--- config.mk ---
export PLATFORM = asap7
export DESIGN_NAME = kbd_serial_tx_flat
export DESIGN_NICKNAME = d
export VERILOG_FILES = /design/src/rtl/kbd_serial_tx_if.sv /design/src/rtl/kbd_serial_tx.sv /design/src/flat_wrapper.sv
export SDC_FILE = /design/constraint.sdc
export NUM_CORES = 1
export LEC_CHECK = 0
export BUFFER_PORTS_ARGS = -buffer_cell BUFx2_ASAP7_75t_R
export CAP_MARGIN = 20
export CORE_AREA = 3 3 8.7 14.5
export CORNER = TC
export DETAILED_ROUTE_END_ITERATION = 6
export DIE_AREA = 0 0 11.7 17.5
export HOLD_SLACK_MARGIN = 5.0
export MAX_ROUTING_LAYER = M5
export PLACE_DENSITY_LB_ADDON = 0.2
export SYNTH_ARGS = -nofsm -noshare
export SYNTH_HDL_FRONTEND = slang
export SYNTH_SLANG_ARGS = --single-unit
--- constraint.sdc ---
# times in ps, capacitances in fF
create_clock -name CLK -period 440 [get_ports CLK]
set_input_delay 44 -clock CLK [delete_from_list [all_inputs] [get_ports CLK]]
set_output_delay 44 -clock CLK [all_outputs]
set_load 0.5 [all_outputs]
--- src/rtl/kbd_serial_tx_if.sv ---
// Request, status and open-drain line signals between a keyboard transmitter and its user.
// The master side owns the byte request and the observed SP level. The slave side owns status and line enables.
interface kbd_serial_tx_if;
   logic [7:0] TX_DATA;
   logic       TX_VALID;
   logic       TX_READY;
   logic       BUSY;
   logic       DONE;
   logic       TIMEOUT;
   logic       CNT_DRV;
   logic       SP_DRV;
   logic       SP_IN;

   modport master (
      output TX_DATA, TX_VALID, SP_IN,
      input  TX_READY, BUSY, DONE, TIMEOUT, CNT_DRV, SP_DRV
   );

   modport slave (
      input  TX_DATA, TX_VALID, SP_IN,
      output TX_READY, BUSY, DONE, TIMEOUT, CNT_DRV, SP_DRV
   );
endinterface

--- src/rtl/kbd_serial_tx.sv ---
// Keyboard-side CIA serial transmitter: one rotated, active-low byte per request, MSB first, then host SP handshake.
// Line enables and status are decoded from the state register only, so a reset releases CNT/SP in the same cycle.
module kbd_serial_tx #(
   parameter int SETUP_CYC   = 20,
   parameter int LOW_CYC     = 20,
   parameter int HIGH_CYC    = 20,
   parameter int TIMEOUT_CYC = 143000
) (
   input  logic            CLK,
   input  logic            RESET,
   kbd_serial_tx_if.slave  tx
);
   localparam int MAX_A = (SETUP_CYC > LOW_CYC) ? SETUP_CYC : LOW_CYC;
   localparam int MAX_B = (HIGH_CYC > TIMEOUT_CYC) ? HIGH_CYC : TIMEOUT_CYC;
   localparam int MAX_P = (MAX_A > MAX_B) ? MAX_A : MAX_B;
   localparam int TW    = $clog2(MAX_P) + 1;

   localparam logic [TW-1:0] SETUP_LAST = TW'(SETUP_CYC - 1);
   localparam logic [TW-1:0] LOW_LAST   = TW'(LOW_CYC - 1);
   localparam logic [TW-1:0] HIGH_LAST  = TW'(HIGH_CYC - 1);
   localparam logic [TW-1:0] TO_LAST    = TW'(TIMEOUT_CYC - 1);
   localparam logic [TW-1:0] ACK_BLANK  = TW'(3);

   typedef enum logic [2:0] {
      IDLE,
      SETUP,
      CLK_LOW,
      CLK_HIGH,
      ACK_WAIT,
      ACK_RELEASE
   } state_t;

   state_t        state_q, state_d;
   logic [7:0]    shreg_q, shreg_d;
   logic [2:0]    bitcnt_q, bitcnt_d;
   logic [TW-1:0] timer_q, timer_d;
   logic          sp_meta_q, sp_meta_d;
   logic          sp_s_q, sp_s_d;

   always_ff @(posedge CLK or posedge RESET) begin
      if (RESET) begin
         state_q   <= IDLE;
         shreg_q   <= '0;
         bitcnt_q  <= '0;
         timer_q   <= '0;
         sp_meta_q <= 1'b1;
         sp_s_q    <= 1'b1;
      end else begin
         state_q   <= state_d;
         shreg_q   <= shreg_d;
         bitcnt_q  <= bitcnt_d;
         timer_q   <= timer_d;
         sp_meta_q <= sp_meta_d;
         sp_s_q    <= sp_s_d;
      end
   end

   always_comb begin
      state_d     = state_q;
      shreg_d     = shreg_q;
      bitcnt_d    = bitcnt_q;
      timer_d     = timer_q + TW'(1);
      sp_meta_d   = tx.SP_IN;
      sp_s_d      = sp_meta_q;
      tx.TX_READY = 1'b0;
      tx.BUSY     = 1'b1;
      tx.DONE     = 1'b0;
      tx.TIMEOUT  = 1'b0;
      tx.CNT_DRV  = 1'b0;
      tx.SP_DRV   = 1'b0;

      case (state_q)
         IDLE: begin
            tx.TX_READY = 1'b1;
            tx.BUSY     = 1'b0;
            timer_d     = '0;
            if (tx.TX_VALID) begin
               shreg_d  = {tx.TX_DATA[6:0], tx.TX_DATA[7]};
               bitcnt_d = '0;
               state_d  = SETUP;
            end
         end

         SETUP: begin
            tx.SP_DRV = shreg_q[7];
            if (timer_q == SETUP_LAST) begin
               timer_d = '0;
               state_d = CLK_LOW;
            end
         end

         CLK_LOW: begin
            tx.SP_DRV  = shreg_q[7];
            tx.CNT_DRV = 1'b1;
            if (timer_q == LOW_LAST) begin
               timer_d = '0;
               state_d = CLK_HIGH;
            end
         end

         CLK_HIGH: begin
            // Data is still held here: the CIA samples on the rising CNT edge that opens this phase.
            tx.SP_DRV = shreg_q[7];
            if (timer_q == HIGH_LAST) begin
               timer_d = '0;
               if (bitcnt_q == 3'd7) begin
                  state_d = ACK_WAIT;
               end else begin
                  shreg_d  = {shreg_q[6:0], 1'b0};
                  bitcnt_d = bitcnt_q + 3'd1;
                  state_d  = SETUP;
               end
            end
         end

         ACK_WAIT: begin
            // The first cycles still see our own last bit through the synchronizer, so they are blanked.
            if (timer_q == TO_LAST) begin
               tx.TIMEOUT = 1'b1;
               timer_d    = '0;
               state_d    = IDLE;
            end else if (timer_q >= ACK_BLANK && !sp_s_q) begin
               state_d = ACK_RELEASE;
            end
         end

         ACK_RELEASE: begin
            // The timer carries over from ACK_WAIT so the timeout bounds the whole handshake.
            if (sp_s_q) begin
               tx.DONE = 1'b1;
               timer_d = '0;
               state_d = IDLE;
            end else if (timer_q == TO_LAST) begin
               tx.TIMEOUT = 1'b1;
               timer_d    = '0;
               state_d    = IDLE;
            end
         end

         default: begin
            timer_d = '0;
            state_d = IDLE;
         end
      endcase
   end
endmodule
--- src/flat_wrapper.sv ---
// flat-port wrapper written by rule: the top's interface ports become plain ports
module kbd_serial_tx_flat 
#(
   parameter int SETUP_CYC   = 20,
   parameter int LOW_CYC     = 20,
   parameter int HIGH_CYC    = 20,
   parameter int TIMEOUT_CYC = 143000
)
  (CLK, RESET, tx_TX_DATA, tx_TX_VALID, tx_SP_IN, tx_TX_READY, tx_BUSY, tx_DONE, tx_TIMEOUT, tx_CNT_DRV, tx_SP_DRV);
  kbd_serial_tx_if tx_i ();
  input  logic CLK;
  input  logic RESET;
  input wire logic [$bits(tx_i.TX_DATA)-1:0] tx_TX_DATA;
  input wire logic [$bits(tx_i.TX_VALID)-1:0] tx_TX_VALID;
  input wire logic [$bits(tx_i.SP_IN)-1:0] tx_SP_IN;
  output wire logic [$bits(tx_i.TX_READY)-1:0] tx_TX_READY;
  output wire logic [$bits(tx_i.BUSY)-1:0] tx_BUSY;
  output wire logic [$bits(tx_i.DONE)-1:0] tx_DONE;
  output wire logic [$bits(tx_i.TIMEOUT)-1:0] tx_TIMEOUT;
  output wire logic [$bits(tx_i.CNT_DRV)-1:0] tx_CNT_DRV;
  output wire logic [$bits(tx_i.SP_DRV)-1:0] tx_SP_DRV;
  assign tx_i.TX_DATA = tx_TX_DATA;
  assign tx_i.TX_VALID = tx_TX_VALID;
  assign tx_i.SP_IN = tx_SP_IN;
  assign tx_TX_READY = tx_i.TX_READY;
  assign tx_BUSY = tx_i.BUSY;
  assign tx_DONE = tx_i.DONE;
  assign tx_TIMEOUT = tx_i.TIMEOUT;
  assign tx_CNT_DRV = tx_i.CNT_DRV;
  assign tx_SP_DRV = tx_i.SP_DRV;
  kbd_serial_tx #(.SETUP_CYC(SETUP_CYC), .LOW_CYC(LOW_CYC), .HIGH_CYC(HIGH_CYC), .TIMEOUT_CYC(TIMEOUT_CYC)) u_core (.CLK(CLK), .RESET(RESET), .tx(tx_i));
endmodule
--- asap7_excerpts/config.mk ---
# Some lines of asap7/config.mk
# A value set with ?= is a default, which the design's own settings replace.
export DONT_USE_CELLS          = *x1p*_ASAP7* *xp*_ASAP7*
export DONT_USE_CELLS          += SDF* ICG*
export IO_PLACER_H             ?= M4
export IO_PLACER_V             ?= M5
export MIN_ROUTING_LAYER       ?= M2
export MIN_CLK_ROUTING_LAYER   ?= M4
export MAX_ROUTING_LAYER       ?= M7
--- asap7_excerpts/tech.lef ---
# Some lines of asap7/lef/asap7_tech_1x_201209.lef
LAYER M1
  TYPE ROUTING ;
  DIRECTION VERTICAL ;
  PITCH 0.036 ;
  WIDTH 0.018 ;
END M1
LAYER M2
  TYPE ROUTING ;
  DIRECTION HORIZONTAL ;
  WIDTH 0.018 ;
  PITCH 0.045 0.036 ;
END M2
LAYER M3
  TYPE ROUTING ;
  DIRECTION VERTICAL ;
  PITCH 0.036 ;
  WIDTH 0.018 ;
END M3
LAYER M4
  TYPE ROUTING ;
  DIRECTION HORIZONTAL ;
  PITCH 0.048 ;
  WIDTH 0.024 ;
END M4
LAYER M5
  TYPE ROUTING ;
  DIRECTION VERTICAL ;
  PITCH 0.048 ;
  WIDTH 0.024 ;
END M5
LAYER M6
  TYPE ROUTING ;
  DIRECTION HORIZONTAL ;
  PITCH 0.064 ;
  WIDTH 0.032 ;
END M6
LAYER M7
  TYPE ROUTING ;
  DIRECTION VERTICAL ;
  PITCH 0.064 ;
  WIDTH 0.032 ;
  TYPE ROUTING ;
  DIRECTION VERTICAL ;
END M7
# Some lines of asap7/lef/asap7sc7p5t_28_R_1x_220121a.lef
SITE asap7sc7p5t
  CLASS CORE ;
  SIZE 0.054 BY 0.270 ;
END asap7sc7p5t
--- asap7_excerpts/setRC.tcl ---
# Some lines of asap7/setRC.tcl
# Resistance in kohm and capacitance in fF, per um of wire. Final timing uses extracted values instead.
set_layer_rc -layer M2 -resistance 4.62311E-02 -capacitance 1.84542E-01
set_layer_rc -layer M3 -resistance 3.63251E-02 -capacitance 1.53955E-01
set_layer_rc -layer M4 -resistance 2.03083E-02 -capacitance 1.89434E-01
set_layer_rc -layer M5 -resistance 1.93005E-02 -capacitance 1.71593E-01
set_layer_rc -layer M6 -resistance 1.18619E-02 -capacitance 1.76146E-01
set_layer_rc -layer M7 -resistance 1.25311E-02 -capacitance 1.47030E-01
set_wire_rc -signal -resistance 3.23151E-02 -capacitance 1.73323E-01
set_wire_rc -clock -resistance 5.13971E-02 -capacitance 1.44549E-01
--- asap7_excerpts/cells.lib ---
/* An excerpt, not the whole library; the values are those that the flow read. Cells: for some kinds
   of gate, the type with the most instances after synthesis (run 1). Some cells of the worst setup
   path after synthesis (run 1) are included. Delay tables are given for some arcs of that path, cut
   to the rows and columns near its slews and loads. Of an arc's conditions, only those that set its
   delay on the path are kept. All files have the units and conditions of the first. Everything else
   is left out. */
/* asap7/lib/NLDM/asap7sc7p5t_SEQ_RVT_TT_nldm_220123.lib */
library (asap7sc7p5t_SEQ_RVT_TT_nldm_220123) {
  delay_model : table_lookup;
  capacitive_load_unit (1,ff);
  leakage_power_unit : "1pW";
  time_unit : "1ps";
  voltage_unit : "1V";
  input_threshold_pct_fall : 50;
  input_threshold_pct_rise : 50;
  nom_temperature : 25;
  nom_voltage : 0.7;
  output_threshold_pct_fall : 50;
  output_threshold_pct_rise : 50;
  slew_lower_threshold_pct_fall : 10;
  slew_lower_threshold_pct_rise : 10;
  slew_upper_threshold_pct_fall : 90;
  slew_upper_threshold_pct_rise : 90;
  operating_conditions (PVT_0P7V_25C) {
    process : 1;
    temperature : 25;
    voltage : 0.7;
  }
  lu_table_template (delay_template_7x7) {
    variable_1 : input_net_transition;
    variable_2 : total_output_net_capacitance;
  }
  cell (DFFASRHQNx1_ASAP7_75t_R) {
    area : 0.37908;
    leakage_power () {
      value : 288.555;
    }
    pin (QN) {
      direction : output;
      function : "IQN";
      max_capacitance : 46.08;
      timing () {
        related_pin : "CLK";
        timing_sense : non_unate;
        timing_type : rising_edge;
        cell_fall (delay_template_7x7) {
          index_1 ("5, 10");
          index_2 ("1.44, 2.88, 5.76, 11.52");
          values ( \
            "58.133, 67.2161, 80.6453, 102.26", \
            "59.8579, 68.9454, 82.3745, 103.994" \
          );
        }
      }
    }
    pin (CLK) {
      direction : input;
      capacitance : 0.462899;
    }
    pin (D) {
      direction : input;
      capacitance : 0.561679;
    }
    pin (RESETN) {
      direction : input;
      capacitance : 0.73979;
    }
    pin (SETN) {
      direction : input;
      capacitance : 1.07945;
    }
    ff (IQN,IQNN) {
      clear : "!SETN";
      clocked_on : "CLK";
      next_state : "!D";
      preset : "!RESETN";
    }
  }
}
/* asap7/lib/NLDM/asap7sc7p5t_SIMPLE_RVT_TT_nldm_211120.lib.gz */
library (asap7sc7p5t_SIMPLE_RVT_TT_nldm_211120) {
  lu_table_template (delay_template_7x7_x1) {
    variable_1 : input_net_transition;
    variable_2 : total_output_net_capacitance;
  }
  cell (AND2x4_ASAP7_75t_R) {
    area : 0.1458;
    pin (Y) {
      direction : output;
      function : "(A * B)";
      max_capacitance : 184.32;
      timing () {
        related_pin : "B";
        timing_sense : positive_unate;
        timing_type : combinational;
        cell_rise (delay_template_7x7_x1) {
          index_1 ("10, 20, 40");
          index_2 ("2.88, 5.76, 11.52");
          values ( \
            "20.1789, 23.7591, 30.0405", \
            "23.3771, 26.9482, 33.2286", \
            "28.2726, 31.9331, 38.3142" \
          );
        }
      }
    }
    pin (A) {
      direction : input;
      capacitance : 1.02282;
    }
    pin (B) {
      direction : input;
      capacitance : 0.986417;
    }
  }
  cell (AND3x1_ASAP7_75t_R) {
    area : 0.08748;
    leakage_power () {
      value : 100.76;
    }
    pin (Y) {
      direction : output;
      function : "(A * B * C)";
      max_capacitance : 46.08;
    }
    pin (A) {
      direction : input;
      capacitance : 0.589755;
    }
    pin (B) {
      direction : input;
      capacitance : 0.553015;
    }
    pin (C) {
      direction : input;
      capacitance : 0.55229;
    }
  }
  cell (NAND2x1_ASAP7_75t_R) {
    area : 0.08748;
    leakage_power () {
      value : 91.2355;
    }
    pin (Y) {
      direction : output;
      function : "(!A) + (!B)";
      max_capacitance : 46.08;
    }
    pin (A) {
      direction : input;
      capacitance : 0.990183;
    }
    pin (B) {
      direction : input;
      capacitance : 0.990331;
    }
  }
  cell (OR3x1_ASAP7_75t_R) {
    area : 0.08748;
    pin (Y) {
      direction : output;
      function : "(A) + (B) + (C)";
      max_capacitance : 46.08;
      timing () {
        related_pin : "C";
        timing_sense : positive_unate;
        timing_type : combinational;
        cell_fall (delay_template_7x7_x1) {
          index_1 ("10, 20, 40, 80");
          index_2 ("1.44, 2.88, 5.76");
          values ( \
            "32.6708, 38.621, 48.8835", \
            "34.7543, 40.6799, 50.9759", \
            "38.4776, 44.4442, 54.7112", \
            "43.9123, 50.0861, 60.5315" \
          );
        }
      }
    }
    pin (A) {
      direction : input;
      capacitance : 0.591509;
    }
    pin (B) {
      direction : input;
      capacitance : 0.553062;
    }
    pin (C) {
      direction : input;
      capacitance : 0.553348;
    }
  }
  cell (OR5x1_ASAP7_75t_R) {
    area : 0.11664;
    pin (Y) {
      direction : output;
      function : "(A) + (B) + (C) + (D) + (E)";
      max_capacitance : 46.08;
      timing () {
        related_pin : "C";
        timing_sense : positive_unate;
        timing_type : combinational;
        cell_fall (delay_template_7x7_x1) {
          index_1 ("40, 80");
          index_2 ("2.88, 5.76");
          values ( \
            "61.8386, 73.7033", \
            "68.5777, 80.5696" \
          );
        }
      }
      timing () {
        related_pin : "D";
        timing_sense : positive_unate;
        timing_type : combinational;
        cell_fall (delay_template_7x7_x1) {
          index_1 ("10, 20, 40, 80");
          index_2 ("2.88, 5.76");
          values ( \
            "57.6235, 69.4994", \
            "59.6515, 71.5095", \
            "63.1926, 75.0521", \
            "68.937, 80.9289" \
          );
        }
      }
    }
    pin (A) {
      direction : input;
      capacitance : 0.516661;
    }
    pin (B) {
      direction : input;
      capacitance : 0.469667;
    }
    pin (C) {
      direction : input;
      capacitance : 0.468006;
    }
    pin (D) {
      direction : input;
      capacitance : 0.468636;
    }
    pin (E) {
      direction : input;
      capacitance : 0.505944;
    }
  }
  cell (XOR2x2_ASAP7_75t_R) {
    area : 0.16038;
    pin (Y) {
      direction : output;
      function : "(A * !B) + (!A * B)";
      max_capacitance : 92.16;
      timing () {
        related_pin : "B";
        timing_sense : negative_unate;
        timing_type : combinational;
        when : "A";
        cell_rise (delay_template_7x7_x1) {
          index_1 ("10, 20, 40");
          index_2 ("1.44, 2.88, 5.76");
          values ( \
            "34.2749, 38.0655, 44.5554", \
            "37.7394, 41.5295, 48.0387", \
            "43.6157, 47.4716, 53.9766" \
          );
        }
      }
    }
    pin (A) {
      direction : input;
      capacitance : 0.920837;
    }
    pin (B) {
      direction : input;
      capacitance : 0.972031;
    }
  }
}
=== Word level (Yosys, flattened, before mapping) ===
Cells that the tools add are included.

* Add/subtract/negate cells: 2
* Order comparisons: 1
* Eq/ne operators: 15
* Mux-type cells: 31
* Reductions and logical operators: 7

{| class="wikitable"
|+ Operators with widths
! cell !! number
|-
| two-way mux 19 bit || 3
|-
| one-hot mux 19 bit (3 select lines) || 1
|-
| two-way mux 3 bit || 12
|-
| two-way mux 8 bit || 3
|-
| adder 19 x 1 -> 19 bit, second input constant || 1
|-
| equality test 19 x 18 -> 1 bit, second input constant || 1
|-
| equality test 19 x 5 -> 1 bit, second input constant || 1
|-
| >= comparator 19 x 2 -> 1 bit, second input constant || 1
|-
| one-hot mux 3 bit (6 select lines) || 1
|-
| one-hot mux 8 bit (2 select lines) || 1
|-
| equality test 3 bit, second input constant || 3
|-
| two-way mux 1 bit || 8
|-
| equality test 3 x 2 -> 1 bit, second input constant || 2
|-
| inequality test 2 x 1 -> 1 bit, second input constant || 3
|-
| inequality test 3 x 1 -> 1 bit, second input constant || 2
|-
| one-hot mux 3 bit (2 select lines) || 1
|-
| AND reduction 6 bit || 1
|-
| inequality test 2 bit, second input constant || 2
|-
| AND reduction 4 bit || 1
|-
| adder 3 x 1 -> 3 bit, second input constant || 1
|-
| equality test 3 x 1 -> 1 bit, second input constant || 1
|-
| zero test 3 bit || 1
|-
| OR reduction 3 bit || 1
|-
| one-hot mux 1 bit (2 select lines) || 1
|-
| 3 further kinds || 3
|}

* Bits in registers: 35
* Input port bits: 12
* Output and inout bits: 6
* Word-level logic and storage cells: 62

=== Logic depth before layout (Yosys ltp) ===
Gate-level depths: netlist (run 1).

* Depth in word-level cells: 5
* Depth in mapped cells: 8
* Gate-level depth less buffers: 7

=== Least setup slack after synthesis (run 1) ===
OpenSTA, ideal clock, no wires.

* Path kind: reg-to-reg
* Start: register u_core.timer_q[0]
* End: register u_core.timer_q[18]
* Library setup time: 18.5 ps
* Arrival time: 357.2 ps
* Data required time: 421.5 ps
* Path slack: 64.2 ps
* Cell stages (with the launch flop): 7
* Path buffers: 0
* Clock period less this slack: 375.8 ps
* Cell sequence: DFFASRHQNx1 > OR5x1 > OR5x1 > OR5x1 > OR3x1 > XOR2x2 > AND2x4

* Longest elaborated chain between the ends: 4
* Elaborated cells on any way between the ends: 7
* Classes of those cells: add/sub (1); eq/ne (2); mux (4)

{| class="wikitable"
|+ Ends and longest elaborated chain
! what !! RTL line !! source
|-
| start: declaration || kbd_serial_tx.sv:36 || <nowiki>logic [TW-1:0] timer_q, timer_d;</nowiki>
|-
| start signal: assignment || kbd_serial_tx.sv:52 || <nowiki>timer_q <= timer_d;</nowiki>
|-
| adder 19 x 1 -> 19 bit / equality test 19 x 18 -> 1 bit (equally long branches) || kbd_serial_tx.sv:62, kbd_serial_tx.sv:118, kbd_serial_tx.sv:133 ||
|-
| two-way mux 19 bit || kbd_serial_tx.sv:118, kbd_serial_tx.sv:133 ||
|-
| two-way mux 19 bit || kbd_serial_tx.sv:129 || <nowiki>if (sp_s_q) begin</nowiki>
|-
| one-hot mux 19 bit (3 select lines) * || kbd_serial_tx.sv:72 || <nowiki>case (state_q)</nowiki>
|-
| net u_core.timer_d[18] || kbd_serial_tx.sv:36 ||
|}

Mark *: on every way through the listed nets, which the timed path passes. The rest lies on a longest branch.
A chain may end at the register's enable or synchronous reset.

=== Worst setup path after layout (run 1) ===
* Start: register u_core.timer_q[2]
* End: register u_core.timer_q[18]

The elaborated chain is that of the path after synthesis.

=== Cells and area after synthesis (run 1), for the excerpt's cell types ===
{| class="wikitable"
|+ Instances and area
! library cell !! number !! area of all instances (um2)
|-
| DFFASRHQNx1 || 35 || 13.268
|-
| AND3x1 || 20 || 1.750
|-
| NAND2x1 || 19 || 1.662
|-
| OR3x1 || 11 || 0.962
|-
| XOR2x2 || 5 || 0.802
|-
| OR5x1 || 3 || 0.350
|-
| AND2x4 || 1 || 0.146
|-
| other types (19) || 99 || 9.215
|-
| total || 193 || 28.154
|}

=== Worst setup path after synthesis (run 1), arc by arc ===
OpenSTA, ideal clock, no wires.

* Path kind: reg-to-reg
* Launch clock arrival: 0.0 ps

{| class="wikitable"
|+ Arcs
! library cell !! timing arc !! transitions !! input slew (ps) !! load capacitance (fF) !! arc delay (ps) !! arrival at the output (ps)
|-
| DFFASRHQNx1 || CLK -> QN || rise -> fall || 0.0 || 4.23 || 71.8 || 71.8
|-
| OR5x1 || C -> Y || fall -> fall || 46.8 || 3.07 || 63.8 || 135.6
|-
| OR5x1 || D -> Y || fall -> fall || 33.0 || 4.13 || 67.1 || 202.7
|-
| OR5x1 || D -> Y || fall -> fall || 39.8 || 3.01 || 63.7 || 266.4
|-
| OR3x1 || C -> Y || fall -> fall || 32.6 || 1.50 || 37.4 || 303.7
|-
| XOR2x2 || B -> Y || fall -> rise || 17.9 || 0.99 || 35.8 || 339.6
|-
| AND2x4 || B -> Y || rise -> rise || 11.1 || 0.56 || 17.7 || 357.2
|}

* Arrival time: 357.2 ps
* Data required time: 421.5 ps
* Path slack: 64.2 ps

==> results of run 1 <==
## per-layer routing
| layer | wire (um) | global-route usage (%) | part of all wire [%] | vias up |
|---|---|---|---|---|
| M1 | - | - | - | 761 |
| M5 | 24 | 1.49 | 4.4 | 0 |
| M7 | 0 | - | 0 | - |
| M6 | 0 | - | 0 | 0 |
| M4 | 23 | 0.991 | 4.2 | 22 |
| M2 | 189 | 5.80 | 34 | 1106 |
| M3 | 311 | 7.67 | 57 | 56 |
## metrics by stage
step | cells | utilization (%) | hold WS (ps) | power (mW) | setup WS [ps]
floorplan | 227 | - | 33.6 | 0.239 | 64.2
detailed placement | 323 | 52.7 | 47.5 | 0.257 | 50.2
CTS | 333 | 54.4 | 18.9 | 0.325 | 45.9
global placement | 323 | 52.7 | 46.8 | 0.257 | 52.3
finish | 333 | 54.4 | 20.9 | 0.323 | 45.3
global route | 333 | 54.4 | 18.8 | 0.337 | 37.2
## state kept, by name, indices dropped and copies added (netlist names)
name and cells:
u_core.bitcnt_q 3, u_core.shreg_q 8, u_core.sp_meta_q 1, u_core.sp_s_q 1, u_core.state_q 3, u_core.timer_q 19
## worst max path at each step
stage                                            from                      endpoint  cells after the start
after floorplan           u_core.timer_q[0]$_DFF_PP0_  u_core.timer_q[18]$_DFF_PP0_                      6
after global placement    u_core.timer_q[2]$_DFF_PP0_  u_core.timer_q[18]$_DFF_PP0_                      6
after detailed placement  u_core.timer_q[2]$_DFF_PP0_  u_core.timer_q[18]$_DFF_PP0_                      6
after CTS                 u_core.timer_q[2]$_DFF_PP0_  u_core.timer_q[18]$_DFF_PP0_                      6
after global routing      u_core.timer_q[2]$_DFF_PP0_  u_core.timer_q[18]$_DFF_PP0_                      6
final                     u_core.timer_q[2]$_DFF_PP0_  u_core.timer_q[18]$_DFF_PP0_                      6
## report_power, final
| part | switching, mW | internal, mW |
|---|---|---|
| clock | 0.0304 | 0.0378 |
| combinational | 0.0695 | 0.0665 |
| sequential | 0.0220 | 0.0964 |
| total | 0.122 | 0.201 |
## cells in the mapped netlist
cell type / number
AND3x1: 20
NOR2x1: 2
OA21x2: 3
AND4x1: 10
OR4x1: 3
NAND2x1: 19
AO221x1: 1
AND2x4: 1
NAND3x1: 1
AND5x1: 1
AND2x2: 9
OR3x1: 11
INVx1: 15
DFFASRHQNx1: 35
OAI21x1: 4
AO21x1: 10
BUFx2: 6
AOI21x1: 10
AO32x1: 1
OR5x1: 3
NOR3x1: 1
TIEHIx1: 1
OA211x2: 10
XOR2x2: 5
OR2x2: 10
AO211x2: 1
## kinds of logic after synthesis
family                    after synthesis
and+or+nand+nor                        91
other                                   1
AOI/OAI and AO/OA                      40
buffers and inverters                  21
xor gates and xnor gates                5
DFF                                    35
## timing repair
action / in CTS / in global routing
hold endpoints to repair: 1 / 0
setup buffers: 0 / 0
hold buffers: 2 / 0
## area by class of cell
type                            count  area, um^2  area share, %
Inverter                           15       0.656           1.92
Timing Repair Buffer               22        1.65           4.82
Tap cell                           82        2.39           7.00
Clock buffer                        8       0.933           2.73
Multi-Input combinational cell    136        13.7           40.2
Sequential cell                    35        13.3           38.8
Tie cell                           35        1.53           4.48
## worst register-to-register path, delay by kind of cell (launching register included)
kind	cells	stage delay, ps
and+or+nand+nor	5	263
DFF	1	78
xor gates and xnor gates	1	37
## layout by cell type (no fill, tap or decap)
cell,Yosys,routed
DFFASRHQNx1,35,35
TIEHIx1,1,35
AND3x1,20,20
BUFx2,6,20
NAND2x1,19,19
INVx1,15,15
OR3x1,11,11
AND4x1,10,10
AOI21x1,10,10
AO21x1,10,10
OA211x2,10,10
OR2x2,10,10
AND2x2,9,9
XOR2x2,5,5
BUFx4,0,5
OAI21x1,4,4
OR4x1,3,3
OA21x2,3,3
OR5x1,3,3
BUFx3,0,3
NOR2x1,2,2
BUFx8,0,2
NOR3x1,1,1
AND5x1,1,1
NAND3x1,1,1
AO211x2,1,1
AO32x1,1,1
AO221x1,1,1
AND2x4,1,1
==> impl_metrics.toml, run 1 <==
[run_status]
status = "completed"

[setup_path]
cp_slowest_stage_delay_ps = 78
cp.required_ps = 479
crit_type = "reg -> reg"
r2r-start = "u_core.timer_q[2]$_DFF_PP0_"
critPathLaunchType = "flop"
cpLargestDelayFamily = "simple AND/OR/NAND/NOR gates"
path_cells = "OR5x1 > OR5x1 > OR5x1 > OR3x1 > XOR2x2 > AND2x4"
r2r_cells = 6
end_kind = "flop"
reg2reg_to = "u_core.timer_q[18]$_DFF_PP0_"
arrival_ps = 433
path_max_fanout = 7
slowest_stage = "DFFASRHQNx1"
cp_common_cell = "OR5x1"
path_buf_inv = 0
r2r_slack_ps = 45

[detailed_routing]
wl_um = 549
dr.pass1.iters = 3
num_vias = 1945
wire_per_inst_um = 1.65
first_iter_violations = 33
drc = 0
drtAntennaViolNets = 0
viasPerCell = 5.84

[logic_synthesis]
synthTopCellsByArea = "DFFASRHQNx1, AND3x1, NAND2x1"
synth-compound-area-share_pct = 15.9
yosysSeqAreaShare_pct = 47.1
yosys.area_share.simple_pct = 30.1
synth_top_area_share_pct = 47.1
syn_inst = 193
synth_comb_area_leader = "simple AND/OR/NAND/NOR gates"
yosysWarnings = 1
synth-adder-area-share_pct = 0
synth_xor_area_share_pct = 2.85
synth_cell_type_count = 26
yosys.area.top_type = "DFFASRHQNx1"
synth_area_per_cell_um2 = 0.146
netlist_area_um2 = 28.2
synth-seq-cells = 35

[sta]
period_minus_slack_ps = 395
fin_setup_tns_ps = 0
tightestPinTransition_ps = 214
slew_violations = 0
setup_violations = 0
min_period_over_period_pct = 89.7
hold_viol_final = 0
fmax_mhz = 2530
skew_ps = 3.03
rsz0062_at_grt = "no"
slew_headroom_pct = 33.2

[power_and_ir_drop]
ir_worst_vdd_uv = 6610
power_density_nw_per_um2 = 9440
p_leak_nw = 23.8

[cells_and_area]
drive_above_1_share_pct = 27.5
design_area_um2 = 34.2
fillers = 384
layout.nets = 262
syn_to_final_growth_pct = 21.4
antennaDiodeCount = 0

[cts]
cts_tree = "built"
clk_path_buf_depth = 2
htree_num_levels = 2
path_clk_slew_ps = 21
cts_root_buf = "BUFx4"
clock-sinks = 35
cts_made_buffers = 5
post_cts_resized = 0
clk_latency_ps = 55

[global_route]
grt_start_max_net_pins = 25
grt-ovfl-total = 0
grt_pass1_vias = 1862
grt_pass1_wl_um = 880
track_usage_pct = 4.32

[place]
dpl_cell_area_um2 = 33.1
io_buffers = 17
place_congestion = 0.494
place_hpwl_um = 431

[die]
pin_count = 18
rows = 41
initial_utilization_pct = 44.9
fp.dieH_um = 17.5
dieArea_um2 = 205
die_w_um = 11.7
coreArea_um2 = 62.8

[worst_hold_path]
hp-class = "in -> reg"
worstHoldStart = "tx_TX_DATA[7]"
holdPathEnd = "u_core.shreg_q[0]$_DFFE_PP0P_"
holdPathStages = 3

[job]
drv_cap = 0
(Power assumes the default switching activity.)
==> inputs of run 2 (changes only) <==
--- a/config.mk
+++ b/config.mk
@@ -14,6 +14,7 @@
 export HOLD_SLACK_MARGIN = 5.0
 export MAX_ROUTING_LAYER = M5
 export PLACE_DENSITY_LB_ADDON = 0.2
+export REMOVE_ABC_BUFFERS = 1
 export SYNTH_ARGS = -nofsm -noshare
 export SYNTH_HDL_FRONTEND = slang
 export SYNTH_SLANG_ARGS = --single-unit
==> run 2 against run 1 <==
Net effect:
- cell area decreased by 0.47%
- sequential share of layout area increased by 0.18 points
- largest power group unchanged
- largest cell class unchanged
- clock skew increased by 0.097 ps
- global-route usage about the same
==> impl_metrics.toml, run 2 (synthesized netlist as in run 1, its figures left out) <==
[cts]
cts_tree = "built"
clk_latency_ps = 55
clk_path_buf_depth = 2
post_cts_resized = 0
htree_num_levels = 2
cts_root_buf = "BUFx4"
clock-sinks = 35
path_clk_slew_ps = 21
cts_made_buffers = 5

[setup_path]
path_buf_inv = 0
cp_slowest_stage_delay_ps = 78
slowest_stage = "DFFASRHQNx1"
end_kind = "flop"
crit_type = "reg -> reg"
path_max_fanout = 7
cp.required_ps = 479
arrival_ps = 433
critPathLaunchType = "flop"
cp_common_cell = "OR5x1"
path_cells = "OR5x1 > OR5x1 > OR5x1 > OR3x1 > XOR2x2 > AND2x4"
cpLargestDelayFamily = "simple AND/OR/NAND/NOR gates"

[global_route]
track_usage_pct = 4.37
grt_pass1_wl_um = 897
grt-ovfl-total = 0
grt_start_max_net_pins = 23
grt_pass1_vias = 1951

[power_and_ir_drop]
switchingPower_mw = 0.122
switching_share_pct = 38.2
p_leak_nw = 23.5
p_int_mw = 0.197
seqPwrFrac_pct = 37.1
power_density_nw_per_um2 = 9380
ir_worst_vdd_uv = 5540
p_clk_share_pct = 20.3
combPwrFrac_pct = 42.5

[cells_and_area]
multiInputGateArea_um2 = 13.7
largestRegisters = "u_core.timer_q (19), u_core.shreg_q (8)"
layout.nets = 261
layout_common_cells = "DFFASRHQNx1, TIEHIx1, BUFx2, AND3x1, NAND2x1"
drive_above_1_share_pct = 27.2
fin_cells = 332
fillers = 385
antennaDiodeCount = 0
largest_register = "u_core.timer_q"
seq_area_um2 = 13.3
largest_register_ffs = 19
syn_to_final_growth_pct = 20.8

[detailed_routing]
dr.pass1.iters = 3
drtAntennaViolNets = 0
wire_per_inst_um = 1.65
first_iter_violations = 35
m2_length_um = 180
drc = 0
wl_m4_um = 26
num_vias = 1890
wl_m3_um = 311
viasPerCell = 5.69
wl_um = 548

[sta]
tightestPinTransition_ps = 192
rsz0062_at_grt = "no"
fmax_mhz = 2530
setup_violations = 0
skew_ps = 3.13
period_minus_slack_ps = 395
slew_headroom_pct = 40.1
slew_violations = 0
fin_setup_tns_ps = 0
min_period_over_period_pct = 89.7
hold_viol_final = 0

[job]
drv_cap = 0

[die]
pin_count = 18
coreArea_um2 = 62.8
rows = 41
initial_utilization_pct = 44.9
dieArea_um2 = 205
die_w_um = 11.7
fp.dieH_um = 17.5

[place]
place_hpwl_um = 437
io_buffers = 17
place_congestion = 0.496
dp.cells = 322

[worst_hold_path]
hp-class = "in -> reg"

[run_status]
status = "completed"
==> run 2: repair_timing <==
action | in CTS | in global routing
setup buffers | 0 | 0
hold endpoints to repair | 1 | 0
hold buffers | 2 | 0
endpoints found under the setup margin | 0 | 0
==> run 2: area by class of cell <==
class	count	area share (%)
Clock buffer	8	2.53
Inverter	15	1.93
Multi-Input combinational cell	136	40.4
Sequential cell	35	39.0
Tap cell	82	7.03
Tie cell	35	4.50
Timing Repair Buffer	21	4.59
==> run 2: final timing paths <==
check | cells past startpoint | start | to | slack [ps]
max in group asynchronous | 3 | RESET | u_core.state_q[2]$_DFFE_PP0P_ | 311
hold reg to reg | 1 | u_core.sp_meta_q$_DFF_PP1_ | u_core.sp_s_q$_DFF_PP1_ | 46
setup reg to reg | 6 | u_core.timer_q[2]$_DFF_PP0_ | u_core.timer_q[18]$_DFF_PP0_ | 45
min in group asynchronous | 2 | RESET | u_core.timer_q[6]$_DFF_PP0_ | 29
hold / removal | 3 | tx_TX_DATA[7] | u_core.shreg_q[0]$_DFFE_PP0P_ | 20
setup / recovery | 6 | u_core.timer_q[2]$_DFF_PP0_ | u_core.timer_q[18]$_DFF_PP0_ | 45
==> run 2: layer usage <==
metal | global-route usage (%) | share of wire [%] | vias to the layer above
M1 | - | - | 759
M2 | 5.83 | 33 | 1052
M3 | 7.67 | 57 | 63
M4 | 1.03 | 4.7 | 16
M5 | 1.62 | 5.5 | 0
M6 | - | 0 | 0
M7 | - | 0 | -
==> run 2: tightest hold or removal path, stage by stage <==
cell and delay (ps):
BUFx2 15, AND3x1 14, AO21x1 18
==> run 2: power groups by stage <==
stage | Clock (mW) | Sequential, mW | Combinational, mW
floorplan | 0 | 0.119 | 0.111
global placement | 0 | 0.121 | 0.136
detailed placement | 0 | 0.121 | 0.137
CTS | 0.0658 | 0.119 | 0.137
global route | 0.0689 | 0.121 | 0.144
finish | 0.0648 | 0.119 | 0.136
==> run 2: stage by stage <==
| step | worst slack (ps) | util (%) | area, um^2 | power [mW] | hold WS [ps] |
|---|---|---|---|---|---|
| after global placement | 54.0 | 52.6 | 33.0 | 0.257 | 46.7 |
| final | 45.4 | 54.2 | 34.0 | 0.319 | 20.0 |
| after floorplan | 63.9 | - | 29.2 | 0.230 | 33.6 |
| after CTS | 46.2 | 54.2 | 34.0 | 0.322 | 18.0 |
| after detailed placement | 50.5 | 52.6 | 33.0 | 0.258 | 47.0 |
| after global routing | 33.2 | 54.2 | 34.0 | 0.334 | 16.8 |
==> inputs of run 3 (changes only) <==
--- a/config.mk
+++ b/config.mk
@@ -13,7 +13,7 @@
 export DIE_AREA = 0 0 11.7 17.5
 export HOLD_SLACK_MARGIN = 5.0
 export MAX_ROUTING_LAYER = M5
-export PLACE_DENSITY_LB_ADDON = 0.2
+export PLACE_DENSITY = 0.61
 export REMOVE_ABC_BUFFERS = 1
 export SYNTH_ARGS = -nofsm -noshare
 export SYNTH_HDL_FRONTEND = slang
==> constraint.sdc (replaced) <==
# times in ps, capacitances in fF
create_clock -name CLK -period 460 [get_ports CLK]
set_input_delay 46 -clock CLK [delete_from_list [all_inputs] [get_ports CLK]]
set_output_delay 46 -clock CLK [all_outputs]
set_load 0.5 [all_outputs]
==> run 3 against run 2 <==
Net effect:
- total power down 4.8%
- cell count down 0.30%
- register-to-register slack better by 15 ps
- combinational power down 7%
- global-route usage about the same
- critical path depth unchanged
- sequential cell count unchanged
==> impl_metrics.toml, run 3 (synthesized netlist as in run 1, its figures left out) <==
[run_status]
status = "completed"

[detailed_routing]
wl_um = 553
wl_m4_um = 21
first_iter_violations = 76
dr.pass1.iters = 2
m2_length_um = 187
drc = 0
num_vias = 1915
viasPerCell = 5.79
wl_m3_um = 318
drtAntennaViolNets = 0
wire_per_inst_um = 1.67

[global_route]
grt-ovfl-total = 0
grt_use_m4_pct = 1.05
top_usage_layer = "M3"
grt_pass1_wl_um = 892
use_m3_pct = 7.52
m2_usage_pct = 6.00
grt_start_max_net_pins = 23
grt_pass1_vias = 1883
track_usage_pct = 4.37

[sta]
period_minus_slack_ps = 400
slew_headroom_pct = 39.3
rsz0062_at_grt = "no"
slew_violations = 0
skew_ps = 3.43
tightestPinTransition_ps = 194
hold_viol_final = 0
min_period_over_period_pct = 86.9
setup_slack_ps = 60.3
fin_setup_tns_ps = 0
setup_violations = 0
fmax_mhz = 2500

[cells_and_area]
layout.nets = 260
largest_register_ffs = 19
syn_to_final_growth_pct = 20.6
layout_common_cells = "DFFASRHQNx1, TIEHIx1, AND3x1, BUFx2, NAND2x1"
fin_cells = 331
antennaDiodeCount = 0
drive_above_1_share_pct = 26.9
largest_register = "u_core.timer_q"
largestRegisters = "u_core.timer_q (19), u_core.shreg_q (8)"
fillers = 378

[place]
place_congestion = 0.519
pre_cts_ws_ps = 66.9
dp.cells = 321
io_buffers = 17
place_hpwl_um = 431

[cts]
cts_root_buf = "BUFx4"
path_clk_slew_ps = 22
clock-sinks = 35
cts_tree = "built"
clk_path_buf_depth = 2
clk_latency_ps = 56
cts_made_buffers = 5
htree_num_levels = 2
cts_setup_buffers = 0

[power_and_ir_drop]
total_power_mw = 0.304
p_leak_nw = 23.4
ir_worst_vdd_uv = 4310
power_density_nw_per_um2 = 8960

[setup_path]
crit_start = "u_core.timer_q[0]$_DFF_PP0_"
critPathLaunchType = "flop"
cp.required_ps = 499
r2r-start = "u_core.timer_q[0]$_DFF_PP0_"
end_kind = "flop"
arrival_ps = 438
path_max_fanout = 7
crit_type = "reg -> reg"

[die]
dieArea_um2 = 205
coreArea_um2 = 62.8
fp.dieH_um = 17.5
die_w_um = 11.7
initial_utilization_pct = 44.9
rows = 41
pin_count = 18

[worst_hold_path]
hp-class = "in -> reg"
worstHoldStart = "tx_TX_DATA[7]"

[job]
drv_cap = 0
==> run 3: stage by stage <==
| step | instance area [um^2] | util (%) | hold WS, ps |
|---|---|---|---|
| after floorplan | 29.2 | - | 35.6 |
| after global placement | 32.9 | 52.5 | 46.7 |
| after detailed placement | 32.9 | 52.5 | 47.0 |
| after CTS | 33.9 | 54.0 | 5.05 |
| after global routing | 33.9 | 54.1 | 17.2 |
| final | 33.9 | 54.1 | 20.9 |
==> run 3: repair_timing <==
action	CTS	global route
resized for setup	0	0
hold buffers	1	1
endpoints found under the hold margin	1	1
==> run 3: worst paths after layout <==
path                                            endpoint  slack (ps)  depth (start not counted)
hold / removal             u_core.shreg_q[0]$_DFFE_PP0P_          21                          3
setup reg to reg            u_core.timer_q[18]$_DFF_PP0_          60                          6
setup / recovery            u_core.timer_q[18]$_DFF_PP0_          60                          6
min in group asynchronous    u_core.timer_q[7]$_DFF_PP0_          31                          2
max in group asynchronous  u_core.state_q[2]$_DFFE_PP0P_         329                          3
hold reg to reg                  u_core.sp_s_q$_DFF_PP1_          44                          1
==> run 3: final cells by class <==
cell class / instances / area, um^2 / area share, %
multi-input combinational: 136 / 13.7 / 40.5
sequential: 35 / 13.3 / 39.1
tap: 82 / 2.39 / 7.04
tie: 35 / 1.53 / 4.51
timing repair buffer: 20 / 1.47 / 4.34
clock buffer: 7 / 0.787 / 2.32
inverter: 15 / 0.656 / 1.93
clock inverter: 1 / 0.0875 / 0.258
==> run 3: report_power, final <==
| part | switching [mW] | internal (mW) | leakage, nW |
|---|---|---|---|
| combinational | 0.0645 | 0.0619 | 16.8 |
| sequential | 0.0228 | 0.0922 | 5.56 |
| clock | 0.0307 | 0.0319 | 1.07 |
| total | 0.118 | 0.186 | 23.4 |
==> run 3: per-layer routing <==
| layer | vias to the layer above | share of wire [%] |
|---|---|---|
| M2 | 1088 | 34 |
| M5 | 0 | 4.5 |
| M6 | 0 | 0 |
| M7 | - | 0 |
| M1 | 757 | - |
| M4 | 18 | 3.8 |
| M3 | 52 | 58 |
==> run 3: worst max-delay path: stages, from the launching register on <==
cell	delay (ps)
DFFASRHQNx1	81
OR5x1	68
OR5x1	72
OR5x1	66
OR3x1	39
XOR2x2	37
AND2x4	18
